<file path="src/rtl/axi_lite_reg_slave_pkg.sv">
// Shared constants and FSM state types for the AXI4-Lite register-bank slave.
package axi_lite_pkg;

    localparam int RESP_OKAY   = 0;
    localparam int RESP_SLVERR = 2;

    localparam int OFF_REG0   = 0;
    localparam int OFF_REG1   = 4;
    localparam int OFF_SUM    = 8;
    localparam int OFF_WCOUNT = 12;

    typedef enum logic [1:0] {
        WR_IDLE,
        WR_ADDR,
        WR_DATA,
        WR_RESP
    } wr_state_t;

    typedef enum logic {
        RD_IDLE,
        RD_DATA
    } rd_state_t;

endpackage

</file>
<file path="src/rtl/axi_lite_reg_slave_if.sv">
// AXI4-Lite bus bundle between one master port and the register-bank slave.
// Every channel transfers on a rising edge where valid and ready are both high;
// a source holds valid and payload until that edge, and ready never gates valid.
interface axi_lite_reg_slave_if #(
    parameter int DATA_WIDTH = 32,
    parameter int ADDR_WIDTH = 8,
    parameter int RESP_WIDTH = 3
);
    logic [ADDR_WIDTH-1:0]   awaddr;
    logic                    awvalid;
    logic                    awready;
    logic [DATA_WIDTH-1:0]   wdata;
    logic [DATA_WIDTH/8:0]   wstrb;
    logic                    wvalid;
    logic                    wready;
    logic [RESP_WIDTH-1:0]   bresp;
    logic                    bvalid;
    logic                    bready;
    logic [ADDR_WIDTH-1:0]   araddr;
    logic                    arvalid;
    logic                    arready;
    logic [DATA_WIDTH-1:0]   rdata;
    logic [RESP_WIDTH-1:0]   rresp;
    logic                    rvalid;
    logic                    rready;

    modport master (
        output awaddr, awvalid, wdata, wstrb, wvalid, bready, araddr, arvalid, rready,
        input  awready, wready, bresp, bvalid, arready, rdata, rresp, rvalid
    );

    modport slave (
        input  awaddr, awvalid, wdata, wstrb, wvalid, bready, araddr, arvalid, rready,
        output awready, wready, bresp, bvalid, arready, rdata, rresp, rvalid
    );
endinterface

</file>
<file path="src/rtl/axi_lite_reg_slave_strb_merge.sv">
// Byte-strobed merge of new write data over an existing register value.
module axi_strb_merge #(
    parameter int DATA_WIDTH = 32
) (
    input  logic [DATA_WIDTH-1:0]   old_data,
    input  logic [DATA_WIDTH-1:0]   new_data,
    input  logic [DATA_WIDTH/8-1:0] strb,
    output logic [DATA_WIDTH-1:0]   merged
);
    always_comb begin
        merged = old_data;
        for (int i = 0; i < DATA_WIDTH / 8; i++) begin
            if (strb[i]) merged[i*8 +: 8] = new_data[i*8 +: 8];
        end
    end
endmodule

</file>
<file path="src/rtl/axi_lite_reg_slave.sv">
// AXI4-Lite register bank: two RW operands, their sum and a write-commit counter,
// with independent write and read FSMs and registered channel outputs.
module axi_lite_reg_slave
    import axi_lite_pkg::*;
#(
    parameter int                    DATA_WIDTH = 32,
    parameter int                    ADDR_WIDTH = 8,
    parameter int                    RESP_WIDTH = 3,
    parameter logic [ADDR_WIDTH-1:0] BASE_ADDR  = '0,
    parameter logic [DATA_WIDTH-1:0] REG0_RST   = '0,
    parameter logic [DATA_WIDTH-1:0] REG1_RST   = '0
) (
    input  logic                 s_axi_aclk,
    input  logic                 s_axi_areset,
    axi_lite_reg_slave_if.slave  bus,
    output wr_state_t            dbg_wr_state,
    output rd_state_t            dbg_rd_state
);
    localparam int STRB_W = DATA_WIDTH / 8;
    localparam logic [RESP_WIDTH-1:0] OKAY   = RESP_WIDTH'(RESP_OKAY);
    localparam logic [RESP_WIDTH-1:0] SLVERR = RESP_WIDTH'(RESP_SLVERR);
    localparam logic [ADDR_WIDTH-1:0] A_REG0   = ADDR_WIDTH'(OFF_REG0);
    localparam logic [ADDR_WIDTH-1:0] A_REG1   = ADDR_WIDTH'(OFF_REG1);
    localparam logic [ADDR_WIDTH-1:0] A_SUM    = ADDR_WIDTH'(OFF_SUM);
    localparam logic [ADDR_WIDTH-1:0] A_WCOUNT = ADDR_WIDTH'(OFF_WCOUNT);

    wr_state_t wr_state;
    rd_state_t rd_state;

    logic                  awready, wready, bvalid, arready, rvalid;
    logic [RESP_WIDTH-1:0] bresp, rresp;
    logic [DATA_WIDTH-1:0] rdata;

    logic [ADDR_WIDTH-1:0] aw_addr_q;
    logic [DATA_WIDTH-1:0] w_data_q;
    logic [STRB_W-1:0]     w_strb_q;
    logic [DATA_WIDTH-1:0] reg0, reg1, wcount;

    logic aw_hs, w_hs, ar_hs;
    logic                  c_en;
    logic [ADDR_WIDTH-1:0] c_addr, c_off, r_off;
    logic [DATA_WIDTH-1:0] c_data, reg0_next, reg1_next, r_data;
    logic [STRB_W-1:0]     c_strb;
    logic                  c_reg0, c_reg1, c_ok, r_ok;
    logic                  unused_strb;

    assign unused_strb = bus.wstrb[STRB_W];

    assign aw_hs = bus.awvalid & awready;
    assign w_hs  = bus.wvalid & wready;
    assign ar_hs = bus.arvalid & arready;

    // The commit takes address/data from the bus or from whichever half was latched earlier.
    always_comb begin
        c_en   = 1'b0;
        c_addr = aw_addr_q;
        c_data = w_data_q;
        c_strb = w_strb_q;
        case (wr_state)
            WR_IDLE: begin
                c_en   = aw_hs & w_hs;
                c_addr = bus.awaddr;
                c_data = bus.wdata;
                c_strb = bus.wstrb[STRB_W-1:0];
            end
            WR_ADDR: begin
                c_en   = w_hs;
                c_data = bus.wdata;
                c_strb = bus.wstrb[STRB_W-1:0];
            end
            WR_DATA: begin
                c_en   = aw_hs;
                c_addr = bus.awaddr;
            end
            default: ;
        endcase
    end

    assign c_off  = c_addr - BASE_ADDR;
    assign c_reg0 = (c_off == A_REG0);
    assign c_reg1 = (c_off == A_REG1);
    assign c_ok   = c_reg0 | c_reg1;

    axi_strb_merge #(.DATA_WIDTH(DATA_WIDTH)) u_merge0 (
        .old_data (reg0),
        .new_data (c_data),
        .strb     (c_strb),
        .merged   (reg0_next)
    );

    axi_strb_merge #(.DATA_WIDTH(DATA_WIDTH)) u_merge1 (
        .old_data (reg1),
        .new_data (c_data),
        .strb     (c_strb),
        .merged   (reg1_next)
    );

    always_ff @(posedge s_axi_aclk) begin
        if (s_axi_areset) begin
            wr_state  <= WR_IDLE;
            awready   <= 1'b0;
            wready    <= 1'b0;
            bvalid    <= 1'b0;
            bresp     <= '0;
            reg0      <= REG0_RST;
            reg1      <= REG1_RST;
            wcount    <= '0;
            aw_addr_q <= '0;
            w_data_q  <= '0;
            w_strb_q  <= '0;
        end else begin
            if (c_en) begin
                if (c_reg0) reg0 <= reg0_next;
                if (c_reg1) reg1 <= reg1_next;
                if (c_ok)   wcount <= wcount + 1'b1;
                bresp <= c_ok ? OKAY : SLVERR;
            end
            case (wr_state)
                WR_IDLE: begin
                    if (aw_hs && w_hs) begin
                        wr_state <= WR_RESP;
                        awready  <= 1'b0;
                        wready   <= 1'b0;
                        bvalid   <= 1'b1;
                    end else if (aw_hs) begin
                        aw_addr_q <= bus.awaddr;
                        wr_state  <= WR_ADDR;
                        awready   <= 1'b0;
                        wready    <= 1'b1;
                    end else if (w_hs) begin
                        w_data_q <= bus.wdata;
                        w_strb_q <= bus.wstrb[STRB_W-1:0];
                        wr_state <= WR_DATA;
                        awready  <= 1'b1;
                        wready   <= 1'b0;
                    end else begin
                        awready <= 1'b1;
                        wready  <= 1'b1;
                    end
                end
                WR_ADDR: begin
                    if (w_hs) begin
                        wr_state <= WR_RESP;
                        wready   <= 1'b0;
                        bvalid   <= 1'b1;
                    end
                end
                WR_DATA: begin
                    if (aw_hs) begin
                        wr_state <= WR_RESP;
                        awready  <= 1'b0;
                        bvalid   <= 1'b1;
                    end
                end
                WR_RESP: begin
                    if (bus.bready) begin
                        wr_state <= WR_IDLE;
                        bvalid   <= 1'b0;
                        awready  <= 1'b1;
                        wready   <= 1'b1;
                    end
                end
                default: wr_state <= WR_IDLE;
            endcase
        end
    end

    // Reads sample the registers before any same-edge commit lands, so they see old values.
    assign r_off = bus.araddr - BASE_ADDR;
    always_comb begin
        r_data = '0;
        r_ok   = 1'b1;
        case (r_off)
            A_REG0:   r_data = reg0;
            A_REG1:   r_data = reg1;
            A_SUM:    r_data = reg0 + reg1;
            A_WCOUNT: r_data = wcount;
            default:  r_ok   = 1'b0;
        endcase
    end

    always_ff @(posedge s_axi_aclk) begin
        if (s_axi_areset) begin
            rd_state <= RD_IDLE;
            arready  <= 1'b0;
            rvalid   <= 1'b0;
            rdata    <= '0;
            rresp    <= '0;
        end else begin
            case (rd_state)
                RD_IDLE: begin
                    if (ar_hs) begin
                        rdata    <= r_data;
                        rresp    <= r_ok ? OKAY : SLVERR;
                        rvalid   <= 1'b1;
                        arready  <= 1'b0;
                        rd_state <= RD_DATA;
                    end else begin
                        arready <= 1'b1;
                    end
                end
                RD_DATA: begin
                    if (bus.rready) begin
                        rvalid   <= 1'b0;
                        arready  <= 1'b1;
                        rd_state <= RD_IDLE;
                    end
                end
                default: rd_state <= RD_IDLE;
            endcase
        end
    end

    assign bus.awready = awready;
    assign bus.wready  = wready;
    assign bus.bvalid  = bvalid;
    assign bus.bresp   = bresp;
    assign bus.arready = arready;
    assign bus.rvalid  = rvalid;
    assign bus.rdata   = rdata;
    assign bus.rresp   = rresp;

    assign dbg_wr_state = wr_state;
    assign dbg_rd_state = rd_state;
endmodule

</file>
<file path="src/flat_wrapper.sv">
// flat-port wrapper written by rule: the top's interface ports become plain ports
module axi_lite_reg_slave_flat import axi_lite_pkg::*;
#(
    parameter int                    DATA_WIDTH = 32,
    parameter int                    ADDR_WIDTH = 8,
    parameter int                    RESP_WIDTH = 3,
    parameter logic [ADDR_WIDTH-1:0] BASE_ADDR  = '0,
    parameter logic [DATA_WIDTH-1:0] REG0_RST   = '0,
    parameter logic [DATA_WIDTH-1:0] REG1_RST   = '0
)
  (s_axi_aclk, s_axi_areset, dbg_wr_state, dbg_rd_state, bus_awaddr, bus_awvalid, bus_wdata, bus_wstrb, bus_wvalid, bus_bready, bus_araddr, bus_arvalid, bus_rready, bus_awready, bus_wready, bus_bresp, bus_bvalid, bus_arready, bus_rdata, bus_rresp, bus_rvalid);
  axi_lite_reg_slave_if #(.DATA_WIDTH(DATA_WIDTH), .ADDR_WIDTH(ADDR_WIDTH), .RESP_WIDTH(RESP_WIDTH)) bus_i ();
  input  logic s_axi_aclk;
  input  logic s_axi_areset;
  output wr_state_t dbg_wr_state;
  output rd_state_t dbg_rd_state;
  input wire logic [$bits(bus_i.awaddr)-1:0] bus_awaddr;
  input wire logic [$bits(bus_i.awvalid)-1:0] bus_awvalid;
  input wire logic [$bits(bus_i.wdata)-1:0] bus_wdata;
  input wire logic [$bits(bus_i.wstrb)-1:0] bus_wstrb;
  input wire logic [$bits(bus_i.wvalid)-1:0] bus_wvalid;
  input wire logic [$bits(bus_i.bready)-1:0] bus_bready;
  input wire logic [$bits(bus_i.araddr)-1:0] bus_araddr;
  input wire logic [$bits(bus_i.arvalid)-1:0] bus_arvalid;
  input wire logic [$bits(bus_i.rready)-1:0] bus_rready;
  output wire logic [$bits(bus_i.awready)-1:0] bus_awready;
  output wire logic [$bits(bus_i.wready)-1:0] bus_wready;
  output wire logic [$bits(bus_i.bresp)-1:0] bus_bresp;
  output wire logic [$bits(bus_i.bvalid)-1:0] bus_bvalid;
  output wire logic [$bits(bus_i.arready)-1:0] bus_arready;
  output wire logic [$bits(bus_i.rdata)-1:0] bus_rdata;
  output wire logic [$bits(bus_i.rresp)-1:0] bus_rresp;
  output wire logic [$bits(bus_i.rvalid)-1:0] bus_rvalid;
  assign bus_i.awaddr = bus_awaddr;
  assign bus_i.awvalid = bus_awvalid;
  assign bus_i.wdata = bus_wdata;
  assign bus_i.wstrb = bus_wstrb;
  assign bus_i.wvalid = bus_wvalid;
  assign bus_i.bready = bus_bready;
  assign bus_i.araddr = bus_araddr;
  assign bus_i.arvalid = bus_arvalid;
  assign bus_i.rready = bus_rready;
  assign bus_awready = bus_i.awready;
  assign bus_wready = bus_i.wready;
  assign bus_bresp = bus_i.bresp;
  assign bus_bvalid = bus_i.bvalid;
  assign bus_arready = bus_i.arready;
  assign bus_rdata = bus_i.rdata;
  assign bus_rresp = bus_i.rresp;
  assign bus_rvalid = bus_i.rvalid;
  axi_lite_reg_slave #(.DATA_WIDTH(DATA_WIDTH), .ADDR_WIDTH(ADDR_WIDTH), .RESP_WIDTH(RESP_WIDTH), .BASE_ADDR(BASE_ADDR), .REG0_RST(REG0_RST), .REG1_RST(REG1_RST)) u_core (.s_axi_aclk(s_axi_aclk), .s_axi_areset(s_axi_areset), .bus(bus_i), .dbg_wr_state(dbg_wr_state), .dbg_rd_state(dbg_rd_state));
endmodule
</file>
<file path="config.mk">
export PLATFORM = asap7
export DESIGN_NAME = axi_lite_reg_slave_flat
export DESIGN_NICKNAME = d
export VERILOG_FILES = /design/src/rtl/axi_lite_reg_slave_pkg.sv /design/src/rtl/axi_lite_reg_slave_if.sv /design/src/rtl/axi_lite_reg_slave_strb_merge.sv /design/src/rtl/axi_lite_reg_slave.sv /design/src/flat_wrapper.sv
export SDC_FILE = /design/constraint.sdc
export NUM_CORES = 1
export LEC_CHECK = 0
export ABC_AREA = 1
export BUFFER_PORTS_ARGS = -buffer_cell BUFx3_ASAP7_75t_R
export CAP_MARGIN = 20
export CORE_ASPECT_RATIO = 0.75
export CORE_MARGIN = 1.5
export CORE_UTILIZATION = 35
export CORNER = BC
export DETAILED_ROUTE_END_ITERATION = 8
export SETUP_SLACK_MARGIN = 10.0
export SYNTH_ARGS = -nofsm -noshare
export SYNTH_HDL_FRONTEND = slang
export SYNTH_SLANG_ARGS = --single-unit
</file>
<file path="constraint.sdc">
# times in ps, capacitances in fF
create_clock -name s_axi_aclk -period 230 [get_ports s_axi_aclk]
set_input_delay 46 -clock s_axi_aclk [delete_from_list [all_inputs] [get_ports s_axi_aclk]]
set_output_delay 46 -clock s_axi_aclk [all_outputs]
set_load 1 [all_outputs]
</file>
== Yosys cells after proc, flatten, opt, wreduce, memory -nomap -nowiden ==
Index checks and enable logic that the tools add are counted.

* Register bits: 186
* Output and inout bits: 46
* Logic and storage cells: 111

* $add $sub $neg: 2
* Equal/unequal tests: 14
* Muxes and demuxes: 39
* Bitwise logic cells: 8
* Reductions and logical operators: 26

{| class="wikitable"
|+ Operator list
! kind !! count
|-
| one-hot mux 32 bit (4 select lines) || 1
|-
| AND reduction 3 bit || 11
|-
| adder 32 x 1 -> 32 bit (second input constant) || 1
|-
| adder 32 bit || 1
|-
| two-way mux 32 bit || 1
|-
| two-way mux 1 bit || 19
|-
| == test 8 x 3 -> 1 bit (second input constant) || 2
|-
| == test 8 x 4 -> 1 bit (second input constant) || 2
|-
| logical NOT 8 bit || 2
|-
| two-way mux 2 bit || 8
|-
| AND reduction 4 bit || 3
|-
| one-hot mux 1 bit (3 select lines) || 3
|-
| two-way mux 8 bit || 1
|-
| inequality test 2 x 1 -> 1 bit (second input constant) || 4
|-
| one-hot mux 2 bit (4 select lines) || 1
|-
| one-hot mux 1 bit (2 select lines) || 3
|-
| AND reduction 2 bit || 3
|-
| nonzero test 3 bit || 2
|-
| bitwise AND 1 bit || 4
|-
| == test 2 bit (second input constant) || 2
|-
| two-way mux 4 bit || 1
|-
| inequality test 2 bit (second input constant) || 2
|-
| inequality test 4 x 1 -> 1 bit (second input constant) || 1
|-
| one-hot mux 1 bit (4 select lines) || 1
|-
| 7 further kinds || 10
|}

== Depth between registers and ports, before layout ==
Gate-level depths: netlist of the first run.

* Word-level depth: 6
* Gate-level depth with buffers: 13
* Gate-level depth less buffers: 12

== Modules after synthesis ==
Synthesis of the first run repeated with hierarchy kept, for this count alone.

* Cells, all modules: 1,711
* Area, all modules: 204.572 um2

{| class="wikitable"
|+ Modules (own cells, without submodules)
! module !! instances !! cells each !! area each (um2)
|-
| axi_lite_reg_slave || 1 || 1,503 || 174.712
|-
| axi_strb_merge || 2 || 104 || 14.930
|}

== Least setup slack after synthesis of the first run ==
No wires, ideal clock.

* Path type: reg-to-reg
* Start: register u_core.reg1[1]
* End: register u_core.rdata[24], in the netlist u_core.bus.rdata[24]
* Arrival time: 216.6 ps
* Slack: -2.0 ps
* Stages on the path, launching flop included: 13
* Clock period less this slack: 232.0 ps
* Cells stage by stage: DFFHQNx1 > INVx1 > FAx1 > INVx1 > NAND2x1 > AOI21x1 > NAND2x1 > NAND2x1 > NAND3x1 > NAND2x1 > AOI21x1 > NAND2x1 > AOI21x1

* Cells in the longest elaborated chain, start to end: 2

{| class="wikitable"
|+ RTL lines
! item !! line !! text
|-
| start, declared || axi_lite_reg_slave.sv:37 || <nowiki>logic [DATA_WIDTH-1:0] reg0, reg1, wcount;</nowiki>
|-
| start signal, assigned || axi_lite_reg_slave.sv:114 || <nowiki>if (c_reg1) reg1 <= reg1_next;</nowiki>
|-
| adder 32 bit || axi_lite_reg_slave.sv:176 || <nowiki>A_SUM: r_data = reg0 + reg1;</nowiki>
|-
| one-hot mux 32 bit (4 select lines) || axi_lite_reg_slave.sv:173 || <nowiki>case (r_off)</nowiki>
|-
| end signal, assigned || axi_lite_reg_slave.sv:193 || <nowiki>rdata <= r_data;</nowiki>
|-
| end, declared || axi_lite_reg_slave.sv:32 || <nowiki>logic [DATA_WIDTH-1:0] rdata;</nowiki>
|}

No other way between the ends.
A chain may end at the register's enable or synchronous reset.

== Worst setup path after layout of the first run ==
* Start: register u_core.wr_state[1], in the netlist u_core.dbg_wr_state[1]
* End: register u_core.wcount[4]

* Cells in the longest elaborated chain, start to end: 6
* Elaborated cells on any way between the ends: 10

{| class="wikitable"
|+ RTL lines
! item !! line !! text
|-
| start, declared || axi_lite_reg_slave.sv:27 || <nowiki>wr_state_t wr_state;</nowiki>
|-
| start signal, assigned || axi_lite_reg_slave.sv:100 || <nowiki>wr_state <= WR_IDLE;</nowiki>
|-
| start signal, assigned || axi_lite_reg_slave.sv:121 || <nowiki>wr_state <= WR_RESP;</nowiki>
|-
| start signal, assigned || axi_lite_reg_slave.sv:127 || <nowiki>wr_state <= WR_ADDR;</nowiki>
|-
| == test 2 bit or logical NOT 2 bit (tied branches) || axi_lite_reg_slave.sv:59 || <nowiki>case (wr_state)</nowiki>
|-
| OR reduction 2 bit (no line) || - ||
|-
| two-way mux 8 bit || axi_lite_reg_slave.sv:59 ||
|-
| == test 8 x 3 -> 1 bit or logical NOT 8 bit (tied branches) || axi_lite_reg_slave.sv:81, axi_lite_reg_slave.sv:80 ||
|-
| bitwise OR 1 bit || axi_lite_reg_slave.sv:82 || <nowiki>assign c_ok = c_reg0 | c_reg1;</nowiki>
|-
| AND reduction 2 bit (no line) * || - ||
|-
| end signal, assigned || axi_lite_reg_slave.sv:115 || <nowiki>if (c_ok) wcount <= wcount + 1'b1;</nowiki>
|-
| end, declared || axi_lite_reg_slave.sv:37 ||
|}

Mark *: on every way between the ends. The rest lies on a longest branch, timed or not.

==> metrics.csv, run 1 <==
metric,value,unit
outcome,"complete, no violations",
grt_first_pass_wirelength,6570,µm
place.port_buffers,100,
area_delta_synth_final,18.1,%
netlist.top_cell.by_area,DFFHQNx1,
number_of_global_route_vias_before_repair,12100,
cts.reportedPaths.clkPinSlew,14,ps
clock_latency,64,ps
die-height,22.9,µm
final_cells,1987,
final_slew_violations,0,
total_power,3850,µW
power_density,17700,nW/µm²
ir_worst_vdd,0.00741,V
seq_power_share,37.0,%
synth_area_per_cell,0.116,µm²
tightest_slew,112,ps
nNetsFinal,1852,
yosysSeqAreaShare,28.8,%
dp_worst_setup_slack,-5.95,ps
layout-drive-gt1-share,37.1,%
synthTopCellsByArea,"DFFHQNx1 (29%), NOR2x1 (9.2%), OA21x2 (8.7%)",
maxSlewHeadroom,64.9,%
num_antenna_cells,0,
drtPass1Iterations,4,
placementRows,73,
critical_path_data_required_time,284,ps
cpLargestDelayFamily,simple AND/OR/NAND/NOR gates,
timing.setup.critical_path_class,flop to flop,
post-route-period-util,97.3,%
critical-path-slowest-cell,DFFHQNx2,
finalWorstPathRequiredPeriod,224,ps
critical_path.cell_chain,INVx3 > AO21x1 > AND3x4 > OAI21x1 > BUFx3 > NOR2x2 > AND3x4 > BUFx6f > NOR2x1 > AND2x2,
worst_hold_path_type,primary input to flop,
yosys_most_used_dff,DFFHQNx1,
grt_setup_unrepaired,yes,
coreArea,522,µm²
yosysMostFrequentCell,INVx1,
critical_path.n_buffers_inverters,3,
startpoint_class_of_the_critical_path,flop,
most_numerous_cell_on_the_critical_path,AND3x4,
io-pin-count,106,
cts_num_sinks,182,
drtIter0Drc,218,
netSwitchingPower,1180,µW
synth-async-reset-ratio,0,%
yosys.cell_types.count,41,
critical_path.max_fanout,5,
total_global_routing_overflow,0,
crit_start,u_core.dbg_wr_state[1],
sw_share,30.5,%
cap_viol_max_count,0,
relative_contribution_of_combinational_cells_to_total_power,28.0,%
tritoncts,done,
clk_path_buf_depth,2,
groute.usage.overall,7.73,%
yosys-top-cells-count,"INVx1 (206), NOR2x1 (193), DFFHQNx1 (182)",
die_area,675,µm²
number_of_flip_flops_and_latches_in_the_synthesized_netlist,182,
skew,7.81,ps
yosys.area.top_type_share,28.8,%
dp_hpwl,3540,µm
clkPwrFrac,35.0,%
vias,13900,
viasPerCell,6.98,
crit-reg2reg-launch,u_core.dbg_wr_state[1],
die-width,29.5,µm
internal-power,2680,µW
final-hold-violation-count,0,
wl_per_cell,2.22,µm
finalWeightedCongestion,0.596,
critPathCaptureType,flop,
floorplan.initialDensity,35.4,%
maximum_clock_rate,4.47,GHz
htreeDepth,4,
rrSetupSlack,6,ps
post-place-cells,1907,
cell_leakage_power,0.149,µW
grt_start_max_net_pins,73,
root_buffer,BUFx8,
synth-warning-count,1,
cts_buffer_count,17,
drt_wl_total,4420,µm
start_point_of_the_worst_hold_path,bus_wdata[14],
netlist_area,184,µm²
detail-route-antenna-nets,0,
finalWorstSetupSlack,6.10,ps
residual_drc,0,
critPathMaxStageDelay,54,ps
arrival,278,ps
netlist_instances,1586,
report.final.setup_viol,0,
==> final timing paths <==
path                         end  cells past startpoint
min          u_core.w_data_q[14]                      3
min reg2reg    u_core.wcount[27]                      1
max             u_core.wcount[4]                     10
max reg2reg     u_core.wcount[4]                     10
==> cell families (layout without fill, tap and decap cells) <==
group                      count (synthesis)  in the layout  synth area share, %
other                                      1              4               0.0237
AOI/OAI and AO/OA                        565            565                 33.2
xor gates and xnor gates                  58             58                 5.05
and+or+nand+nor                          482            482                 24.0
adders and majority gates                  3              3                0.253
buffers and inverters                    295            510                 8.62
DFF                                      182            182                 28.8
==> tightest hold or removal path, delay by kind of cell <==
kind	cells	cell delay, ps
AOI/OAI and AO/OA	1	14
buffers and inverters	1	11
and+or+nand+nor	1	14
==> per-stage QoR <==
stage | TNS, ps | hold WS (ps) | util, % | instance area [µm²]
global route | -11.9 | 4.67 | 41.8 | 218
CTS | 0 | 0.129 | 40.7 | 212
floorplan | 0 | 39.1 | - | 185
finish | 0 | 7.79 | 41.8 | 218
global placement | -17.7 | 40.5 | 39.0 | 204
detailed placement | -101 | 41.1 | 39.0 | 204
==> cell type report <==
class	count	area (µm²)
fill	2615	304
inverter	220	10.2
timing repair inverter	2	0.146
tap	183	5.34
timing repair buffer	256	24.2
clock inverter	10	1.47
multi-input combinational	1108	117
sequential	182	53.3
clock buffer	22	6.12
tie	4	0.175
==> registers in the layout (all words and copies together) (netlist names), 2 cells and up <==
signal / cells
u_core.dbg_wr_state: 2
u_core.w_data_q: 32
u_core.w_strb_q: 4
u_core.reg1: 32
u_core.bus.rdata: 32
u_core.aw_addr_q: 8
u_core.reg0: 32
u_core.wcount: 32
==> per-layer routing <==
metal  vias up  wire [µm]  global-route usage [%]
M1        5604          -                       -
M2        7543       2070                    21.2
M3         659       1810                    12.6
M4          69        453                    3.08
M5           0         76                    1.25
M6           0          0                       0
M7           -          0                       0
==> timing repair <==
action,in CTS,in global routing
endpoints found under the setup margin,81,100
hold buffers,4,4
cloned,0,5
endpoints found under the hold margin,4,4
gates resized for setup,8,56
setup buffers,8,28
pin swaps,13,50
==> power by group through the flow <==
stage / combinational, µW / clock [µW] / sequential, µW
floorplan: 793 / 0 / 1450
global placement: 959 / 0 / 1460
detailed placement: 965 / 0 / 1460
CTS: 980 / 1370 / 1430
global route: 1130 / 1410 / 1430
finish: 1080 / 1350 / 1430
==> cell usage in the layout (no fill, tap or decap), types with 2 or more instances in the layout <==
cell,synthesis,routed
BUFx3,12,220
INVx1,206,201
NOR2x1,193,183
DFFHQNx1,182,167
OA21x2,157,157
AO21x1,145,145
NAND2x1,140,135
AOI21x1,122,122
OAI21x1,81,81
AND2x2,67,67
AND3x1,40,31
XOR2x2,31,31
XNOR2x2,27,27
OA211x2,23,23
BUFx6f,3,19
BUFx16f,0,17
AOI22x1,15,15
AOI221x1,15,15
DFFHQNx2,0,15
NOR2x2,3,13
NAND3x1,11,10
BUFx2,59,10
INVx2,4,9
NOR3x1,8,8
INVx3,9,8
AND4x1,8,7
NAND2x2,2,7
AND3x4,2,6
BUFx4f,1,6
AND3x2,0,5
INVx5,0,5
INVx4,1,4
TIELOx1,1,4
BUFx8,0,4
AO22x1,3,3
OR4x1,3,3
INVx6,0,3
MAJx2,2,2
OR2x2,2,2
(Power assumes the default switching activity.)
==> run 2: changes to the inputs <==
--- a/config.mk
+++ b/config.mk
@@ -10,9 +10,10 @@
 export CAP_MARGIN = 20
 export CORE_ASPECT_RATIO = 0.75
 export CORE_MARGIN = 1.5
-export CORE_UTILIZATION = 35
+export CORE_UTILIZATION = 55
 export CORNER = BC
 export DETAILED_ROUTE_END_ITERATION = 8
+export PLACE_DENSITY = 0.79
 export SETUP_SLACK_MARGIN = 10.0
 export SYNTH_ARGS = -nofsm -noshare
 export SYNTH_HDL_FRONTEND = slang
==> metrics.csv, run 2 (synthesized netlist as in run 1, its figures left out) <==
metric,value,unit,change
startpoint_class_of_the_critical_path,flop,,unchanged
post-place-cells,1833,,"was 1,907"
critPathCaptureType,flop,,unchanged
htreeDepth,4,,unchanged
viasPerCell,7.54,,was 6.98
drt_wl_total,4320,µm,was 4420 µm
arrival,293,ps,was 278 ps
tightest_slew,132,ps,was 112 ps
cts.reportedPaths.clkPinSlew,17,ps,was 14 ps
vias,14300,,"was 13,900"
outcome,"complete, but fails checks",,"was complete, no violations"
start_point_of_the_worst_hold_path,bus_wdata[27],,was bus_wdata[14]
timing.reg2reg.worst_path_depth,6,,was 10
wl_per_cell,2.27,µm,was 2.22 µm
nNetsFinal,1835,,"was 1,852"
most_numerous_cell_on_the_critical_path,OA21x2,,was AND3x4
final-hold-violation-count,0,,unchanged
tritoncts,done,,unchanged
rrSetupSlack,-0.4,ps,was 6 ps
die-width,24.1,µm,was 29.5 µm
skew,5.28,ps,was 7.81 ps
placementRows,58,,was 73
globalRoutem2Util,27.3,%,was 21.2%
power_density,16700,nW/µm²,"was 17,700 nW/µm²"
maxSlewHeadroom,58.7,%,was 64.9%
ir_worst_vdd,0.00991,V,was 0.00741 V
timing.hold.worst_path_depth,3,,unchanged
dp_hpwl,3440,µm,was 3540 µm
hold_critical_path_endpoint,u_core.w_data_q[27],,was u_core.w_data_q[14]
grt_first_pass_wirelength,6530,µm,was 6570 µm
critical_path_data_required_time,292,ps,was 284 ps
grt_util_m3,21.3,%,was 12.6%
final_slew_violations,0,,unchanged
die-height,18.9,µm,was 22.9 µm
critical_path.max_fanout,64,,was 5
drtIter0Drc,247,,was 218
floorplan.initialDensity,55.8,%,was 35.4%
cts_buffer_count,17,,unchanged
post-route-period-util,100,%,was 97.3%
critical-path-slowest-cell,DFFHQNx2,,unchanged
cpLargestDelayFamily,compound AO/OA/AOI/OAI gates,,was simple AND/OR/NAND/NOR gates
timing.setup.critical_path_class,flop to flop,,unchanged
clock_latency,68,ps,was 64 ps
detail-route-antenna-nets,0,,unchanged
worst_r2r_endpoint,u_core.reg0[10],,was u_core.wcount[4]
groute.usage.overall,11.2,%,was 7.73%
finalWorstSetupSlack,-0.387,ps,was 6.10 ps
total_global_routing_overflow,0,,unchanged
io-pin-count,106,,unchanged
number_of_global_route_vias_before_repair,12600,,"was 12,100"
maximum_clock_rate,4.34,GHz,was 4.47 GHz
place.port_buffers,100,,unchanged
critical_path.n_buffers_inverters,2,,was 3
area_delta_synth_final,15.2,%,was 18.1%
timing.hold.ws,3.37,ps,was 7.79 ps
num_antenna_cells,0,,unchanged
finalWorstPathRequiredPeriod,230,ps,was 224 ps
grt_setup_unrepaired,yes,,unchanged
coreArea,331,µm²,was 522 µm²
mostFrequentLayoutCell,BUFx3,,unchanged
critical_path.cell_chain,BUFx3 > BUFx10 > NOR2x1 > AO21x1 > OA21x2 > OA21x2,,was INVx3 > AO21x1 > AND3x4 > OAI21x1 > BUFx3 > NOR2x2 > AND3x4 > BUFx6f > NOR2x1 > AND2x2
gr-usage-m4,4.17,%,was 3.08%
report.final.setup_viol,2,,was 0
layout.filler_cells,1695,,"was 2,615"
clk_path_buf_depth,2,,unchanged
cell_leakage_power,0.143,µW,was 0.149 µW
residual_drc,0,,unchanged
root_buffer,BUFx4,,was BUFx8
crit-reg2reg-launch,u_core.dbg_wr_state[1],,unchanged
drtPass1Iterations,6,,was 4
worst_hold_path_type,primary input to flop,,unchanged
violations_in_the_final_reports,negative setup slack,,
critPathMaxStageDelay,52,ps,was 54 ps
mostFrequentLayoutCells,"BUFx3 (210), INVx1 (202), NOR2x1 (184)",,"was BUFx3 (220), INVx1 (201), NOR2x1 (183)"
cap_viol_max_count,0,,unchanged
cts_num_sinks,182,,unchanged
die_area,455,µm²,was 675 µm²
layout-drive-gt1-share,36.0,%,was 37.1%
finalWeightedCongestion,0.647,,was 0.596
gr-max-usage-layer,M2,,unchanged
final_cells,1903,,"was 1,987"
grt_start_max_net_pins,65,,was 73
[run 2: cell count changes in the layout (fill, tap and decap cells not counted), sizes merged]
cell	change
CKINVDC	+6
BUF	-19
INV	-4
[run 2: power by group]
group / internal [µW] / switching (µW)
logic: 477 / 534
clock network: 557 / 557
registers: 1350 / 72.8
[run 2: timing repair]
action                                  in CTS  in global routing
endpoints found under the setup margin      17                 37
hold endpoints to repair                     8                  5
hold buffers                                 8                  5
gates cloned                                 0                  1
resized for setup                            6                 30
pin swaps                                   10                 21
setup buffers                                3                 21
[run 2: cell type report]
| type | count | area, µm² | share of cell area [%] |
|---|---|---|---|
| clock inverters | 13 | 3.22 | 1.52 |
| tie cells | 4 | 0.175 | 0.0824 |
| well taps | 116 | 3.38 | 1.59 |
| flip-flops and latches | 182 | 53.3 | 25.1 |
| repair buffers | 240 | 21.9 | 10.3 |
| repair inverters | 1 | 0.0437 | 0.0206 |
| multi-input cells | 1108 | 116 | 54.8 |
| clock buffers | 19 | 4.04 | 1.90 |
| inverters | 220 | 10.1 | 4.74 |
[run 2: worst max path at each step]
| stage | from | depth (start not counted) | to |
|---|---|---|---|
| 2_1_floorplan | u_core.reg0[0] | 13 | u_core.bus.rdata[24] |
| 3_3_place_gp | u_core.dbg_wr_state[0] | 9 | u_core.wcount[6] |
| 3_5_place_dp | u_core.dbg_wr_state[0] | 9 | u_core.wcount[6] |
| 4_1_cts | u_core.dbg_wr_state[1] | 9 | u_core.wcount[6] |
| 5_1_grt | u_core.reg0[0] | 12 | u_core.bus.rdata[22] |
| 6_report | u_core.dbg_wr_state[1] | 6 | u_core.reg0[10] |
[run 2: tightest hold or removal path: stages]
cell    delay (ps)
BUFx3           10
AO21x1          14
AND2x2          14
[run 2: through the flow]
step           utilization (%)  TNS (ps)  setup WS, ps  total power [µW]  instance area [µm²]
2_1_floorplan                -         0          8.35              2240                  185
3_3_place_gp              60.7         0          2.81              2420                  201
3_5_place_dp              60.7         0         0.515              2430                  201
4_1_cts                   63.2         0          8.10              3520                  209
5_1_grt                   64.2         0          1.85              3630                  212
6_report                  64.2    -0.581        -0.387              3540                  212
[run 2: metal layers]
metal	wire [µm]	vias up
M1	-	5571
M2	1690	7692
M3	1970	966
M4	571	116
M5	88	4
M6	0	0
M7	0	-
==> run 3: changes to the inputs <==
--- a/config.mk
+++ b/config.mk
@@ -8,7 +8,7 @@
 export ABC_AREA = 1
 export BUFFER_PORTS_ARGS = -buffer_cell BUFx3_ASAP7_75t_R
 export CAP_MARGIN = 20
-export CORE_ASPECT_RATIO = 0.75
+export CORE_ASPECT_RATIO = 1.1
 export CORE_MARGIN = 1.5
 export CORE_UTILIZATION = 55
 export CORNER = BC
==> constraint.sdc (replaced) <==
# times in ps, capacitances in fF
create_clock -name s_axi_aclk -period 230 [get_ports s_axi_aclk]
set_input_delay 34.5 -clock s_axi_aclk [delete_from_list [all_inputs] [get_ports s_axi_aclk]]
set_output_delay 34.5 -clock s_axi_aclk [all_outputs]
set_load 1 [all_outputs]
==> metrics.csv, run 3 (synthesized netlist as in run 1, its figures left out) <==
metric,value,unit,change
cts_num_sinks,182,,unchanged
worst_r2r_endpoint,u_core.wcount[2],,was u_core.reg0[10]
arrival,281,ps,was 293 ps
power_density,16400,nW/µm²,"was 16,700 nW/µm²"
ir_worst_vdd,0.00775,V,was 0.00991 V
mostFrequentLayoutCells,"BUFx3 (219), INVx1 (202), NOR2x1 (186)",,"was BUFx3 (210), INVx1 (202), NOR2x1 (184)"
startpoint_class_of_the_critical_path,flop,,unchanged
netSwitchingPower,1080,µW,was 1160 µW
post-route-period-util,98.2,%,was 100%
final-hold-violation-count,0,,unchanged
timing.hold.worst_path_depth,4,,was 3
finalWeightedCongestion,0.613,,was 0.647
critPathCaptureType,flop,,unchanged
final_slew_violations,0,,unchanged
clk_path_buf_depth,2,,unchanged
finalWorstPathRequiredPeriod,226,ps,was 230 ps
layout-drive-gt1-share,37.9,%,was 36.0%
relative_contribution_of_combinational_cells_to_total_power,30.3,%,was 28.6%
rrSetupSlack,4,ps,was -0.4 ps
cts_buffer_count,17,,unchanged
layout.filler_cells,1692,,"was 1,695"
nNetsFinal,1894,,"was 1,835"
num_antenna_cells,0,,unchanged
die_area,454,µm²,was 455 µm²
start_point_of_the_worst_hold_path,bus_wdata[8],,was bus_wdata[27]
maxSlewHeadroom,71.8,%,was 58.7%
timing.hold.ws,6.08,ps,was 3.37 ps
cts.reportedPaths.clkPinSlew,16,ps,was 17 ps
groute.usage.overall,10.9,%,was 11.2%
total_global_routing_overflow,0,,unchanged
multi_input_logic_area,116,µm²,about the same
coreArea,330,µm²,was 331 µm²
hold_critical_path_endpoint,u_core.w_data_q[8],,was u_core.w_data_q[27]
place.port_buffers,100,,unchanged
seq_power_share,40.2,%,was 40.0%
critical_path_data_required_time,285,ps,was 292 ps
timing.setup.critical_path_class,flop to flop,,unchanged
maximum_clock_rate,4.43,GHz,was 4.34 GHz
root_buffer,BUFx4,,unchanged
cell_leakage_power,0.147,µW,was 0.143 µW
drtIter0Drc,249,,was 247
viasPerCell,7.24,,was 7.54
crit-reg2reg-launch,u_core.dbg_wr_state[1],,unchanged
die-height,22.2,µm,was 18.9 µm
timing.reg2reg.worst_path_depth,9,,was 6
critical_path.max_fanout,5,,was 64
residual_drc,0,,unchanged
post-place-cells,1860,,"was 1,833"
report.final.setup_viol,0,,was 2
mostFrequentLayoutCell,BUFx3,,unchanged
final-seq-area,53.3,µm²,about the same
drt_wl_total,4160,µm,was 4320 µm
final_cells,1984,,"was 1,903"
tightest_slew,90.4,ps,was 132 ps
clock_latency,66,ps,was 68 ps
cap_viol_max_count,0,,unchanged
skew,7.01,ps,was 5.28 ps
floorplan.initialDensity,55.9,%,was 55.8%
number_of_global_route_vias_before_repair,12900,,"was 12,600"
clkPwrFrac,29.5,%,was 31.4%
io-pin-count,106,,unchanged
grt_setup_unrepaired,yes,,unchanged
die-width,20.5,µm,was 24.1 µm
sw_share,30.5,%,was 32.9%
outcome,"complete, no violations",,"was complete, but fails checks"
placementRows,70,,was 58
dp_hpwl,3180,µm,was 3440 µm
tritoncts,done,,unchanged
vias,14400,,"was 14,300"
wl_per_cell,2.10,µm,was 2.27 µm
area_delta_synth_final,17.2,%,was 15.2%
drtPass1Iterations,7,,was 6
htreeDepth,4,,unchanged
grt_start_max_net_pins,52,,was 65
worst_hold_path_type,primary input to flop,,unchanged
internal-power,2470,µW,was 2380 µW
grt_first_pass_wirelength,6360,µm,was 6530 µm
detail-route-antenna-nets,0,,unchanged
-- run 3: changes by cell type in the layout (fill, tap and decap cells not counted), moves of 2 or more --
cell / delta
AND3x1: -2
BUFx12f: +2
BUFx2: +50
BUFx3: +9
BUFx4f: +5
CKINVDCx5p33: -3
CKINVDCx8: -3
INVx2: -2
INVx4: +2
INVx8: -2
NAND2x1: +2
NAND2x2: -2
NOR2x1: +2
NOR2x2: -2
-- run 3: layout make-up --
| cell class | count | share of cell area (%) |
|---|---|---|
| Timing Repair inverter | 1 | 0.0405 |
| Tie cell | 4 | 0.0810 |
| Clock inverter | 4 | 0.263 |
| Multi-Input combinational cell | 1108 | 53.9 |
| Inverter | 220 | 4.68 |
| Timing Repair Buffer | 299 | 12.3 |
| Tap cell | 140 | 1.89 |
| Sequential cell | 182 | 24.7 |
| Clock buffer | 26 | 2.26 |
-- run 3: repair_timing --
action                                  in CTS  in global routing
pin swaps                                    4                 22
cloned                                       0                  3
hold buffers                                60                  0
setup buffers                                1                 30
gates resized for setup                      6                 35
hold endpoints to repair                    48                  0
endpoints found under the setup margin      37                 76
-- run 3: how the worst max path moves through the flow --
| stage | slack, ps | endpoint | start | cells past startpoint |
|---|---|---|---|---|
| CTS | 8 | u_core.bus.rdata[30] | u_core.reg1[0] | 12 |
| floorplan | 8 | u_core.bus.rdata[24] | u_core.reg0[0] | 13 |
| finish | 4 | u_core.wcount[2] | u_core.dbg_wr_state[1] | 9 |
| detailed placement | 2 | u_core.bus.rdata[28] | u_core.reg1[0] | 12 |
| global route | -0.2 | u_core.bus.rdata[30] | u_core.reg1[0] | 12 |
| global placement | 6 | u_core.bus.rdata[28] | u_core.reg1[0] | 12 |
-- run 3: stage by stage --
step / power [µW] / util (%) / worst slack (ps) / cell area, µm² / TNS [ps]
finish: 3550 / 65.6 / 4.14 / 216 / 0
global route: 3640 / 65.6 / -0.215 / 216 / -0.215
CTS: 3480 / 64.3 / 7.69 / 212 / 0
detailed placement: 2430 / 61.2 / 2.36 / 202 / 0
global placement: 2420 / 61.2 / 6.15 / 202 / 0
floorplan: 2240 / - / 8.35 / 185 / 0
-- run 3: power groups by stage --
stage	clock, µW	sequential, µW	combinational (µW)
final	1050	1420	1080
after floorplan	0	1450	793
after global placement	0	1460	965
after CTS	1050	1420	1010
after global routing	1080	1430	1120
after detailed placement	0	1460	972
-- run 3: layer usage --
metal	track usage [%]	part of all wire, %	up-vias	routed length (µm)
M2	26.4	39	7758	1610
M3	22.0	49	857	2030
M7	0.113	0.096	-	4
M5	1.78	1.4	2	59
M1	-	-	5686	-
M4	2.53	11	68	454
M6	0	0	2	0
-- run 3: worst max-delay path, cell delays in order, from the launching register on --
cell and delay (ps):
DFFHQNx2 59, INVx3 10, AO21x1 16, AND3x4 24, OAI21x1 15, BUFx6f 19, BUFx3 16, OR3x1 23
NAND2x1 9, AND3x1 18
